### src/rtl/ifq_if.sv
// ifq_if: fetch-side bus bundle for the instruction fetch queue.
// Carries the icache request/response and the dispatch read/redirect signals.
// master = the fetch queue itself, slave = cache/dispatch environment.
interface ifq_if;
  logic         icache_rd_en;
  logic [31:0]  icache_addr;
  logic [127:0] icache_dout;
  logic         icache_dout_valid;
  logic [31:0]  ifq_inst;
  logic [31:0]  ifq_pc_out;
  logic         ifq_empty;
  logic         ifq_rd_en;
  logic [31:0]  ifq_jump_branch_address;
  logic         ifq_jump_branch_valid;

  modport master (
    output icache_rd_en, icache_addr, ifq_inst, ifq_pc_out, ifq_empty,
    input  icache_dout, icache_dout_valid, ifq_rd_en,
           ifq_jump_branch_address, ifq_jump_branch_valid
  );

  modport slave (
    input  icache_rd_en, icache_addr, ifq_inst, ifq_pc_out, ifq_empty,
    output icache_dout, icache_dout_valid, ifq_rd_en,
           ifq_jump_branch_address, ifq_jump_branch_valid
  );
endinterface

### src/rtl/ifq.sv
// ifq: instruction fetch queue. Fetches 128-bit lines from the icache,
// buffers up to DEPTH lines and hands one 32-bit instruction per cycle to
// dispatch. Dispatch can redirect fetch with a one-cycle jump/branch strobe.
// Optional build macro IFQ_POP_REFILL_EN: a full queue whose head line is
// popping this cycle may accept a new line in the same cycle.
module ifq #(
  parameter int          DEPTH    = 4,
  parameter logic [31:0] RESET_PC = 32'h0000_0000
) (
  input logic  clk,
  input logic  rst,
  ifq_if.master bus
);

  localparam int            AW       = $clog2(DEPTH);
  localparam logic [AW:0]   FULL_CNT = (AW+1)'(DEPTH);

  // fetch PC kept as its line number; the low nibble is always zero
  logic [27:0]   fetch_line;
  logic [127:0]  line_data [DEPTH];
  logic [27:0]   line_tag  [DEPTH];
  logic [AW-1:0] wr_ptr;
  logic [AW-1:0] rd_ptr;
  logic [AW:0]   count;
  logic [1:0]    rd_off;

  logic full;
  logic empty;
  logic wr;
  logic rd;
  logic pop;

  // request / write / read qualification
  always_comb begin
    empty = (count == '0);
`ifdef IFQ_POP_REFILL_EN
    full  = (count == FULL_CNT) && !(bus.ifq_rd_en && rd_off == 2'd3);
`else
    full  = (count == FULL_CNT);
`endif
    bus.icache_rd_en = rst && !full && !bus.ifq_jump_branch_valid;
    wr  = bus.icache_rd_en && bus.icache_dout_valid;
    rd  = bus.ifq_rd_en && !empty;
    pop = rd && (rd_off == 2'd3);
  end

  assign bus.icache_addr = {fetch_line, 4'b0000};

  // head instruction presentation; forced to the idle values during reset
  always_comb begin
    if (!rst || empty) begin
      bus.ifq_empty  = 1'b1;
      bus.ifq_inst   = 32'h0;
      bus.ifq_pc_out = 32'h0;
    end else begin
      bus.ifq_empty  = 1'b0;
      bus.ifq_inst   = line_data[rd_ptr][{rd_off, 5'b00000} +: 32];
      bus.ifq_pc_out = {line_tag[rd_ptr], rd_off, 2'b00} + 32'd4;
    end
  end

  // queue state: reset, then redirect, then normal write/read
  always_ff @(posedge clk) begin
    if (!rst) begin
      fetch_line <= RESET_PC[31:4];
      rd_off     <= RESET_PC[3:2];
      wr_ptr     <= '0;
      rd_ptr     <= '0;
      count      <= '0;
      for (int i = 0; i < DEPTH; i++) begin
        line_data[i] <= '0;
        line_tag[i]  <= '0;
      end
    end else if (bus.ifq_jump_branch_valid) begin
      // the first line fetched after a redirect is entered at the target word
      fetch_line <= bus.ifq_jump_branch_address[31:4];
      rd_off     <= bus.ifq_jump_branch_address[3:2];
      wr_ptr     <= '0;
      rd_ptr     <= '0;
      count      <= '0;
    end else begin
      if (wr) begin
        line_data[wr_ptr] <= bus.icache_dout;
        line_tag[wr_ptr]  <= fetch_line;
        wr_ptr            <= wr_ptr + 1'b1;
        fetch_line        <= fetch_line + 28'd1;
      end
      if (rd) begin
        if (pop) begin
          rd_ptr <= rd_ptr + 1'b1;
          rd_off <= 2'd0;
        end else begin
          rd_off <= rd_off + 2'd1;
        end
      end
      if (wr && !pop)
        count <= count + 1'b1;
      else if (pop && !wr)
        count <= count - 1'b1;
    end
  end

endmodule

### src/flat_wrapper.sv
// flat-port wrapper written by rule: the top's interface ports become plain ports
module ifq_flat 
#(
  parameter int          DEPTH    = 4,
  parameter logic [31:0] RESET_PC = 32'h0000_0000
)
  (clk, rst, bus_icache_rd_en, bus_icache_addr, bus_ifq_inst, bus_ifq_pc_out, bus_ifq_empty, bus_icache_dout, bus_icache_dout_valid, bus_ifq_rd_en, bus_ifq_jump_branch_address, bus_ifq_jump_branch_valid);
  ifq_if bus_i ();
  input logic clk;
  input logic rst;
  output wire logic [$bits(bus_i.icache_rd_en)-1:0] bus_icache_rd_en;
  output wire logic [$bits(bus_i.icache_addr)-1:0] bus_icache_addr;
  output wire logic [$bits(bus_i.ifq_inst)-1:0] bus_ifq_inst;
  output wire logic [$bits(bus_i.ifq_pc_out)-1:0] bus_ifq_pc_out;
  output wire logic [$bits(bus_i.ifq_empty)-1:0] bus_ifq_empty;
  input wire logic [$bits(bus_i.icache_dout)-1:0] bus_icache_dout;
  input wire logic [$bits(bus_i.icache_dout_valid)-1:0] bus_icache_dout_valid;
  input wire logic [$bits(bus_i.ifq_rd_en)-1:0] bus_ifq_rd_en;
  input wire logic [$bits(bus_i.ifq_jump_branch_address)-1:0] bus_ifq_jump_branch_address;
  input wire logic [$bits(bus_i.ifq_jump_branch_valid)-1:0] bus_ifq_jump_branch_valid;
  assign bus_icache_rd_en = bus_i.icache_rd_en;
  assign bus_icache_addr = bus_i.icache_addr;
  assign bus_ifq_inst = bus_i.ifq_inst;
  assign bus_ifq_pc_out = bus_i.ifq_pc_out;
  assign bus_ifq_empty = bus_i.ifq_empty;
  assign bus_i.icache_dout = bus_icache_dout;
  assign bus_i.icache_dout_valid = bus_icache_dout_valid;
  assign bus_i.ifq_rd_en = bus_ifq_rd_en;
  assign bus_i.ifq_jump_branch_address = bus_ifq_jump_branch_address;
  assign bus_i.ifq_jump_branch_valid = bus_ifq_jump_branch_valid;
  ifq #(.DEPTH(DEPTH), .RESET_PC(RESET_PC)) u_core (.clk(clk), .rst(rst), .bus(bus_i));
endmodule
### config.mk
export PLATFORM = ihp-sg13g2
export DESIGN_NAME = ifq_flat
export DESIGN_NICKNAME = d
export VERILOG_FILES = /design/src/rtl/ifq_if.sv /design/src/rtl/ifq.sv /design/src/flat_wrapper.sv
export SDC_FILE = /design/constraint.sdc
export NUM_CORES = 1
export LEC_CHECK = 0
export ABC_AREA = 1
export BUFFER_PORTS_ARGS = -buffer_cell sg13g2_buf_1
export CORE_AREA = 18 18 489 445
export CTS_CLUSTER_DIAMETER = 100
export DETAILED_ROUTE_END_ITERATION = 8
export DIE_AREA = 0 0 507 463
export SLEW_MARGIN = 20
export SYNTH_ARGS = -nofsm -noshare
export SYNTH_HDL_FRONTEND = slang
export SYNTH_SLANG_ARGS = --single-unit
### constraint.sdc
create_clock -name clk -period 5.6 [get_ports clk]
set_input_delay 1.12 -clock clk [delete_from_list [all_inputs] [get_ports clk]]
set_output_delay 1.12 -clock clk [all_outputs]
set_load 0.005 [all_outputs]
==> results of run 1 <==
worst min-delay path by stage:
stage / depth (start not counted) / end / from
floorplan: 2 / u_core.line_data[0][0] / u_core.line_data[0][0]
global placement: 2 / u_core.line_data[1][77] / u_core.line_data[1][77]
detailed placement: 2 / u_core.line_data[0][34] / u_core.line_data[0][34]
CTS: 2 / u_core.line_data[1][109] / u_core.line_data[1][109]
global route: 2 / u_core.line_tag[1][17] / u_core.line_tag[1][17]
finish: 2 / u_core.line_data[0][77] / u_core.line_data[0][77]
layer usage:
layer / vias to the layer above / track usage / routed length (um)
Metal1: 14948 / - / -
Metal2: 13407 / 0.193 / 76500
Metal3: 741 / 0.132 / 67200
Metal4: 28 / 0.00338 / 5640
Metal5: - / 0 / 177
cell type report:
| type | instances | area, sq um | share of cell area |
|---|---|---|---|
| clock buffer | 114 | 5170 | 0.0719 |
| sequential | 663 | 32500 | 0.452 |
| tie | 669 | 4860 | 0.0675 |
| antenna | 1 | 5.44 | 0.0000757 |
| clock inverter | 2 | 14.5 | 0.000202 |
| multi-input combinational | 2525 | 22400 | 0.312 |
| inverter | 366 | 2010 | 0.0279 |
| timing repair buffer | 675 | 4930 | 0.0686 |
timing repair:
| item | in CTS | in global routing |
|---|---|---|
| setup buffers | 0 | 2 |
| endpoints found under the setup margin | 0 | 4 |
| hold buffers | 0 | 0 |
| endpoints found under the hold margin | 0 | 0 |
logic make-up (layout without fill, tap and decap cells):
logic type | after synthesis | count (layout) | share of synthesized area
other cells | 2 | 670 | 0.000244
flops | 663 | 663 | 0.546
compound gates | 1171 | 1171 | 0.188
xor+xnor | 4 | 4 | 0.000976
mux | 7 | 7 | 0.00213
buf+inv | 697 | 1157 | 0.0768
simple gates | 1343 | 1343 | 0.186
where the power goes:
| part | switching (mW) | internal (mW) | total [mW] |
|---|---|---|---|
| sequential | 0.0360 | 6.55 | 6.59 |
| combinational | 0.330 | 0.117 | 0.447 |
| clock | 1.50 | 2.95 | 4.46 |
tightest hold or removal path, cell delays in order, from the launching register on:
cell      delay, ns
dfrbpq_1       0.17
nand2_1        0.04
o21ai_1        0.04
cells in the mapped netlist, drive strengths merged:
master  count  area, sq um
nor3       33          336
a221oi      4         58.1
xor2        1         14.5
dfrbpq    663        32500
a22oi      27          293
buf       331         2560
and2        2         20.0
nor2       81          610
a21o      140         1780
xnor2       3         43.5
tiehi       1         7.26
nand4       6         65.3
mux2        7          127
a21oi     212         1930
o21ai     788         7150
nor4       19          207
nand3     328         2980
inv       366         2010
tielo       1         7.26
nand2b    248         2260
nor2b       9         81.6
nand2     615         4470
or2         2         18.1
state kept, by name, indices dropped and copies added, names as in the netlist, named ones only:
signal,count
u_core.count,3
u_core.fetch_line,28
u_core.line_data,512
u_core.line_tag,112
u_core.rd_off,2
u_core.rd_ptr,2
u_core.wr_ptr,2
metrics by stage:
step / cell area [sq um] / cells
global placement: 66700 / 4896
finish: 71900 / 5015
detailed placement: 66700 / 4896
CTS: 71900 / 5012
floorplan: 64300 / 4554
global route: 71900 / 5015
==> reports/metrics.cfg, run 1 <==
[timing]
setup_viol=0
fin_ws_ns=0.611
worst_pin_slew_ns=0.653
finClkSkew_ns=0.0130
rsz0062_at_grt=false
slew_viol_final=0
min_period_over_period=0.891
layout_min_cycle_time_ns=4.99
fmax_mhz=200
timing.hold.ws_ns=0.284
drv_fanout=1
tns_ns=0
hold_viol=0
maxSlewHeadroom=0.740

[global_route]
grt_pass1_vias=29466
grt_pass1_wl_um=220000
gr-total-overflow=0
groute.usage.overall=0.0806
grt_max_degree=17
antenna_found_initial=20

[setup_path]
cp-start-kind=register
ff2ff_setup_slack_ns=2.50
reg2regPathDepth=20
r2r-end=u_core.fetch_line[26]
worstPathMaxFanout=8
end_kind=output port
max_stage_delay_ns=0.29
cp.depth=21
crit_end=bus_ifq_pc_out[31]
slowest_stage=nand4_1
path_cells=buf_1 -> buf_1 -> buf_1 -> nand2_1 -> nand3_1 -> nand2_1 -> nor3_2 -> nand4_1 -> nor3_1 -> nand4_1 -> buf_4 -> nor3_2 -> nand4_1 -> nor3_2 -> nand4_1 -> nor3_2 -> nand2_1 -> nor2_1 -> nand3_1 -> nor2b_1 -> buf_1
critical_path.top_delay_family=simple AND/OR/NAND/NOR gates
crit_required_ns=4.48
critPathBufInv=5
arrival_ns=3.87
worstReg2RegStart=u_core.fetch_line[1]
critical_path_class=register to output port

[placed_design]
post-dp-hpwl_um=118000
portBuffers=254
pre_cts_ws_ns=0.804
gp_routability_congestion=0.470

[clock_tree]
htreeDepth=4
cts.clk_slew.worst_paths_ns=0.02
cts_tree=done
clockBufferDepth=3
clk_latency_ns=0.36
cts.sinks=663
cts_made_buffers=101
cts-root-buf=buf_16
cts_resized=0

[synth]
ys_seq_area_frac=0.546
synth.distinct_cells=35
synth.ff_latch_count=663
syn_area_sq_mm=0.0595
yosysWarnings=1
syn_avg_cell_area_sq_um=15.3
syn_inst=3887

[finish]
final_nets=5166
final_cell_mix=788 x o21ai_1, 667 x buf_1, 663 x dfrbpq_1, 663 x tiehi, 613 x nand2_1
layout_commonest_cell=o21ai_1
fillCellCount=12849
area_growth_pct=20.8
utilization=0.361
drive_gt1_frac=0.0295

[drt]
ant_nets=0
routed_wl_um=149000
drtIter0Drc=1763
drc_errors=0
vias_per_cell=5.81
drt-pass1-iter-count=5
routedWlPerCell_um=29.8
vias=29124

[outcome]
outcome=finished with violations
violations=max-fanout violations

[floorplan]
die_h_um=463
ioPinCount=263
core_area_sq_mm=0.199
die_x_um=507
num_rows=112
die-area_sq_mm=0.235
initial_core_util=0.299
taps=0

[power]
power_density_mw_per_mm2=160
leakagePower_nw=8240
p_total_mw=11.5
ir_worst_vdd_v=0.00350

[hold_path]
hp-class=register to register

[job]
maxCapViolCount=0

Note: power is estimated with default switching activity, not from simulation.
==> run 2, diff against run 1 <==
Settings changed: RECOVER_POWER from default to 50.
==> run 2 against run 1 <==
The flow still finishes with violations (max-fanout violations). Total power about the same. Count of clock-buffer cells in the layout unchanged. Sequential power about the same. Critical endpoint unchanged. Global-route usage unchanged. First-iteration DRC count down 1.3%. Combinational power about the same. Setup slack better by 0.0068 ns. Hold slack about the same.
==> reports/metrics.cfg, run 2 (same netlist as run 1, synthesis figures left out) <==
[drt]
drt-pass1-iter-count=5  ; unchanged
ant_nets=0  ; unchanged
drc_errors=0  ; unchanged
routedWlPerCell_um=29.8  ; about the same
routed_wl_um=149000  ; about the same
vias=29142  ; +0.062%
drtIter0Drc=1740  ; -1.3%
vias_per_cell=5.81  ; about the same

[floorplan]
num_rows=112  ; unchanged
taps=0  ; unchanged
ioPinCount=263  ; unchanged
die_h_um=463  ; unchanged
initial_core_util=0.299  ; unchanged
core_area_sq_mm=0.199  ; unchanged
die_x_um=507  ; unchanged
die-area_sq_mm=0.235  ; unchanged

[setup_path]
critPathBufInv=5  ; unchanged
ff2ff_setup_slack_ns=2.42  ; -0.08 ns
slowest_stage=nand4_1
crit_end=bus_ifq_pc_out[31]
max_stage_delay_ns=0.29  ; about the same
critical_path_class=register to output port
arrival_ns=3.86  ; about the same
crit_required_ns=4.48  ; about the same
worstReg2RegStart=u_core.fetch_line[1]
r2r-end=u_core.fetch_line[26]
path_cells=buf_1 -> buf_1 -> buf_1 -> nand2_1 -> nand3_1 -> nand2_1 -> nor3_2 -> nand4_1 -> nor3_1 -> nand4_1 -> buf_4 -> nor3_2 -> nand4_1 -> nor3_2 -> nand4_1 -> nor3_2 -> nand2_1 -> nor2_1 -> nand3_1 -> nor2b_1 -> buf_1
worstPathMaxFanout=8  ; unchanged
end_kind=output port
critical_path.top_delay_family=simple AND/OR/NAND/NOR gates
cp.depth=21  ; unchanged
reg2regPathDepth=20  ; unchanged
cp-start-kind=register

[outcome]
violations=max-fanout violations
outcome=finished with violations

[finish]
top_register=u_core.line_data
final_cell_mix=788 x o21ai_1, 674 x buf_1, 663 x dfrbpq_1, 663 x tiehi, 613 x nand2_1
largest_reg_flops=512  ; unchanged
reg.largest.list=u_core.line_data (512), u_core.line_tag (112), u_core.fetch_line (28)
layout_commonest_cell=o21ai_1
final_nets=5166  ; unchanged
drive_gt1_frac=0.0279  ; -0.00160
area_growth_pct=20.8  ; about the same

[clock_tree]
htreeDepth=4  ; unchanged
cts.clk_slew.worst_paths_ns=0.02  ; about the same
clockBufferDepth=3  ; unchanged
clk_latency_ns=0.36  ; about the same
hold_buffers=0  ; unchanged
cts_tree=done
cts.sinks=663  ; unchanged
cts-root-buf=buf_16
cts_made_buffers=101  ; unchanged

[global_route]
use_metal4=0.00338  ; unchanged
antenna_found_initial=20  ; unchanged
grt_use_metal2=0.193  ; unchanged
grt_max_degree=17  ; unchanged
gr-total-overflow=0  ; unchanged
busiest_layer=Metal2
grt_pass1_wl_um=220000  ; unchanged
groute.usage.overall=0.0806  ; unchanged
grt_pass1_vias=29466  ; unchanged
use_metal3=0.132  ; unchanged

[hold_path]
hold_depth=2  ; unchanged
hp-class=register to register
hold_start=u_core.line_data[0][77]

[timing]
fin_ws_ns=0.618  ; +0.00685 ns
hold_viol=0  ; unchanged
slew_viol_final=0  ; unchanged
rsz0062_at_grt=false
finClkSkew_ns=0.0131  ; +0.000114 ns
fmax_mhz=201  ; +0.14%
layout_min_cycle_time_ns=4.98  ; -0.00685 ns
drv_fanout=1  ; unchanged
tns_ns=0  ; unchanged
setup_viol=0  ; unchanged
worst_pin_slew_ns=0.627  ; -0.0255 ns
min_period_over_period=0.890  ; -0.00122
maxSlewHeadroom=0.750  ; +0.0102

[power]
leakagePower_nw=8240  ; about the same
ir_worst_vdd_v=0.00350  ; about the same
power_density_mw_per_mm2=160  ; about the same

[job]
maxCapViolCount=0  ; unchanged

[placed_design]
pre_cts_ws_ns=0.804  ; unchanged
gp_routability_congestion=0.470  ; unchanged
portBuffers=254  ; unchanged
post-dp-hpwl_um=118000  ; unchanged

run 2: changes by cell type in the layout (fill, tap and decap cells not counted):
cell / previous run / this run
buf_4: 3 / 1
nor3_2: 5 / 4
antennanp: 1 / 2
buf_1: 667 / 674
buf_2: 5 / 0
nor3_1: 28 / 29
run 2: power breakdown:
part | internal [mW] | total, mW | switching, mW
logic | 0.116 | 0.446 | 0.330
registers | 6.55 | 6.59 | 0.0360
clock network | 2.95 | 4.46 | 1.50
total | 9.62 | 11.5 | 1.86
run 2: worst reg2reg max path, delay by kind of cell, from the launching register on:
| family | cells | stage delay, ns |
|---|---|---|
| AOI/OAI and AO/OA | 1 | 0.08 |
| and+or+nand+nor | 18 | 2.61 |
| DFF | 1 | 0.30 |
| buffers and inverters | 1 | 0.05 |
run 2: cell type report:
class	count	area (sq um)
inverter	366	2010
tie	669	4860
sequential	663	32500
clock inverter	2	14.5
clock buffer	114	5170
antenna	2	10.9
fill	12854	127000
timing repair buffer	675	4910
multi-input combinational	2525	22400
run 2: worst min path at each step:
stage                               end  slack, ns
2_1_floorplan    u_core.line_data[0][0]       0.27
3_3_place_gp    u_core.line_data[1][77]       0.27
3_5_place_dp    u_core.line_data[0][34]       0.28
4_1_cts        u_core.line_data[1][109]       0.29
5_1_grt          u_core.line_tag[1][17]       0.30
6_report        u_core.line_data[0][77]       0.28
run 2: stage by stage:
stage	cell area [sq um]	util	hold WS, ns	power, mW	std cells
global placement	66700	0.335	0.275	7.07	4896
global route	71900	0.361	0.300	11.7	5015
detailed placement	66700	0.335	0.278	7.08	4896
finish	71900	0.361	0.284	11.5	5016
floorplan	64300	-	0.266	6.90	4554
CTS	71900	0.361	0.286	11.5	5012
run 2: timing repair:
item,in CTS,in global routing
setup buffers,0,2
setup endpoints to repair,0,4
gates resized for setup,0,0
run 2: routing by layer:
metal   vias to the layer above  wire length, um
Metal1                    14947                -
Metal4                       26             5770
Metal2                    13430            76300
Metal3                      739            67100
Metal5                        -              172
==> run 3, diff against run 2 <==
--- a/constraint.sdc
+++ b/constraint.sdc
@@ -3,2 +3,2 @@
 set_output_delay 1.12 -clock clk [all_outputs]
-set_load 0.005 [all_outputs]
+set_load 0.05 [all_outputs]
==> run 3 against run 2 <==
The flow still finishes with violations (max-fanout violations). Global-route usage is essentially flat. Critical path depth shrank 1. Cell area up 0.27%. Fmax shrank 0.76%. Combinational power is 5.4% higher. Clock power is essentially flat. Core utilization is 0.096 points higher. Register-to-register slack improved by 0.02 ns. Non-clock buffer count shrank 3.
==> reports/metrics.cfg, run 3 (same netlist as run 1, synthesis figures left out) <==
[clock_tree]
clockBufferDepth=3  ; unchanged
cts_resized=0  ; unchanged
cts_tree=done
cts_setup_buffers=0  ; unchanged
cts.sinks=663  ; unchanged
clk_latency_ns=0.36  ; about the same
cts.clk_slew.worst_paths_ns=0.03  ; about the same
cts_made_buffers=101  ; unchanged
htreeDepth=4  ; unchanged
cts-root-buf=buf_16
hold_buffers=0  ; unchanged

[power]
p_total_mw=11.5  ; +0.30%
power_density_mw_per_mm2=160  ; about the same
leakagePower_nw=8250  ; about the same
ir_worst_vdd_v=0.00865  ; +150%

[finish]
reg.largest.list=u_core.line_data (512), u_core.line_tag (112), u_core.fetch_line (28)
largest_reg_flops=512  ; unchanged
top_register=u_core.line_data
final_cell_mix=788 x o21ai_1, 663 x dfrbpq_1, 663 x tiehi, 658 x buf_1, 613 x nand2_1
area_growth_pct=21.1
drive_gt1_frac=0.0303  ; +0.00241
layout_commonest_cell=o21ai_1
fin_area_sq_mm=0.0721  ; +0.27%
final_nets=5163  ; -0.058%
fillCellCount=12833  ; -0.16%

[drt]
routed_wl_um=149000  ; -0.30%
drtIter0Drc=1566  ; -10%
wl_metal2_um=76300  ; about the same
wl_metal4_um=5030  ; -13%
ant_nets=0  ; unchanged
drt-pass1-iter-count=5  ; unchanged
drc_errors=0  ; unchanged
routedWlPerCell_um=29.7  ; -0.22%
vias_per_cell=5.75  ; -1.0%
vias=28817  ; -1.1%
routed-wl-metal3_um=67400  ; +0.46%

[timing]
maxSlewHeadroom=0.719  ; -0.0309
setup_viol=0  ; unchanged
layout_min_cycle_time_ns=5.02  ; +0.0379 ns
finClkSkew_ns=0.0170  ; +0.00383 ns
rsz0062_at_grt=false
fmax_mhz=199  ; -0.76%
hold_viol=0  ; unchanged
slew_viol_final=0  ; unchanged
drv_fanout=1  ; unchanged
tns_ns=0  ; unchanged
timing.hold.ws_ns=0.283  ; -0.000379 ns
worst_pin_slew_ns=0.705  ; +0.0774 ns
min_period_over_period=0.896  ; +0.00677

[floorplan]
core_area_sq_mm=0.199  ; unchanged
die_h_um=463  ; unchanged
taps=0  ; unchanged
initial_core_util=0.299  ; unchanged
ioPinCount=263  ; unchanged
die-area_sq_mm=0.235  ; unchanged
num_rows=112  ; unchanged
die_x_um=507  ; unchanged

[global_route]
antenna_found_initial=18  ; -10%
groute.usage.overall=0.0803  ; -0.000311
grt_pass1_wl_um=219000  ; -0.45%
grt_max_degree=17  ; unchanged
grt_pass1_vias=29066  ; -1.4%
gr-total-overflow=0  ; unchanged

[setup_path]
critical_path_class=register to output port
arrival_ns=3.90  ; +0.04 ns
worstPathMaxFanout=8  ; unchanged
crit_required_ns=4.48  ; about the same
cp-start-kind=register
end_kind=output port

[outcome]
outcome=finished with violations
violations=max-fanout violations

[placed_design]
portBuffers=254  ; unchanged
placed_area_sq_mm=0.0669  ; +0.31%
gp_routability_congestion=0.470  ; -0.13%
post-dp-hpwl_um=118000  ; -0.15%

[hold_path]
hp-class=register to register

[job]
maxCapViolCount=0  ; unchanged

-- run 3: metal layers --
metal,global-route usage,part of all wire
Metal5,0,0.0012
Metal3,0.132,0.45
Metal4,0.00289,0.034
Metal2,0.191,0.51
-- run 3: per-stage QoR --
stage,setup WS [ns],instances,utilization
floorplan,1.87,4554,-
global placement,0.980,4895,0.336
detailed placement,0.954,4895,0.336
CTS,0.510,5011,0.362
global route,0.0316,5012,0.362
finish,0.580,5012,0.362
-- run 3: path summary, 6_finish.rpt --
| kind | from | endpoint | slack (ns) | cells past startpoint |
|---|---|---|---|---|
| min reg2reg | u_core.line_data[1][64] | u_core.line_data[1][64] | 0.28 | 2 |
| min | u_core.line_data[1][64] | u_core.line_data[1][64] | 0.28 | 2 |
| max | register | bus_ifq_pc_out[30] | 0.58 | 20 |
| max reg2reg | u_core.fetch_line[1] | u_core.fetch_line[27] | 2.44 | 19 |
-- run 3: final cells by class --
type | instances | area (sq um) | area share
multi-input cells | 2525 | 22400 | 0.311
tie cells | 669 | 4860 | 0.0674
diodes | 1 | 5.44 | 0.0000755
repair buffers | 672 | 5110 | 0.0708
clock buffers | 114 | 5170 | 0.0718
clock inverters | 2 | 12.7 | 0.000176
flip-flops and latches | 663 | 32500 | 0.451
inverters | 366 | 2010 | 0.0279
-- run 3: worst max-delay path, stage by stage (launching register included) --
cell and delay [ns]:
dfrbpq_1 0.18, buf_1 0.18, buf_1 0.20, buf_1 0.19, a21oi_1 0.10, o21ai_1 0.05, nand2_1 0.08, inv_1 0.05
nand4_1 0.22, nor3_1 0.23, nand4_1 0.31, nor3_2 0.22, nand4_1 0.32, nor3_2 0.18, nand4_1 0.26, nor3_2 0.24
nand2_1 0.09, nor2_1 0.12, o21ai_1 0.08, nor2b_1 0.11, buf_8 0.12
-- run 3: power breakdown --
group	internal [mW]	switching, mW	total, mW
sequential	6.55	0.0358	6.59
combinational	0.116	0.353	0.470
clock	2.95	1.51	4.47
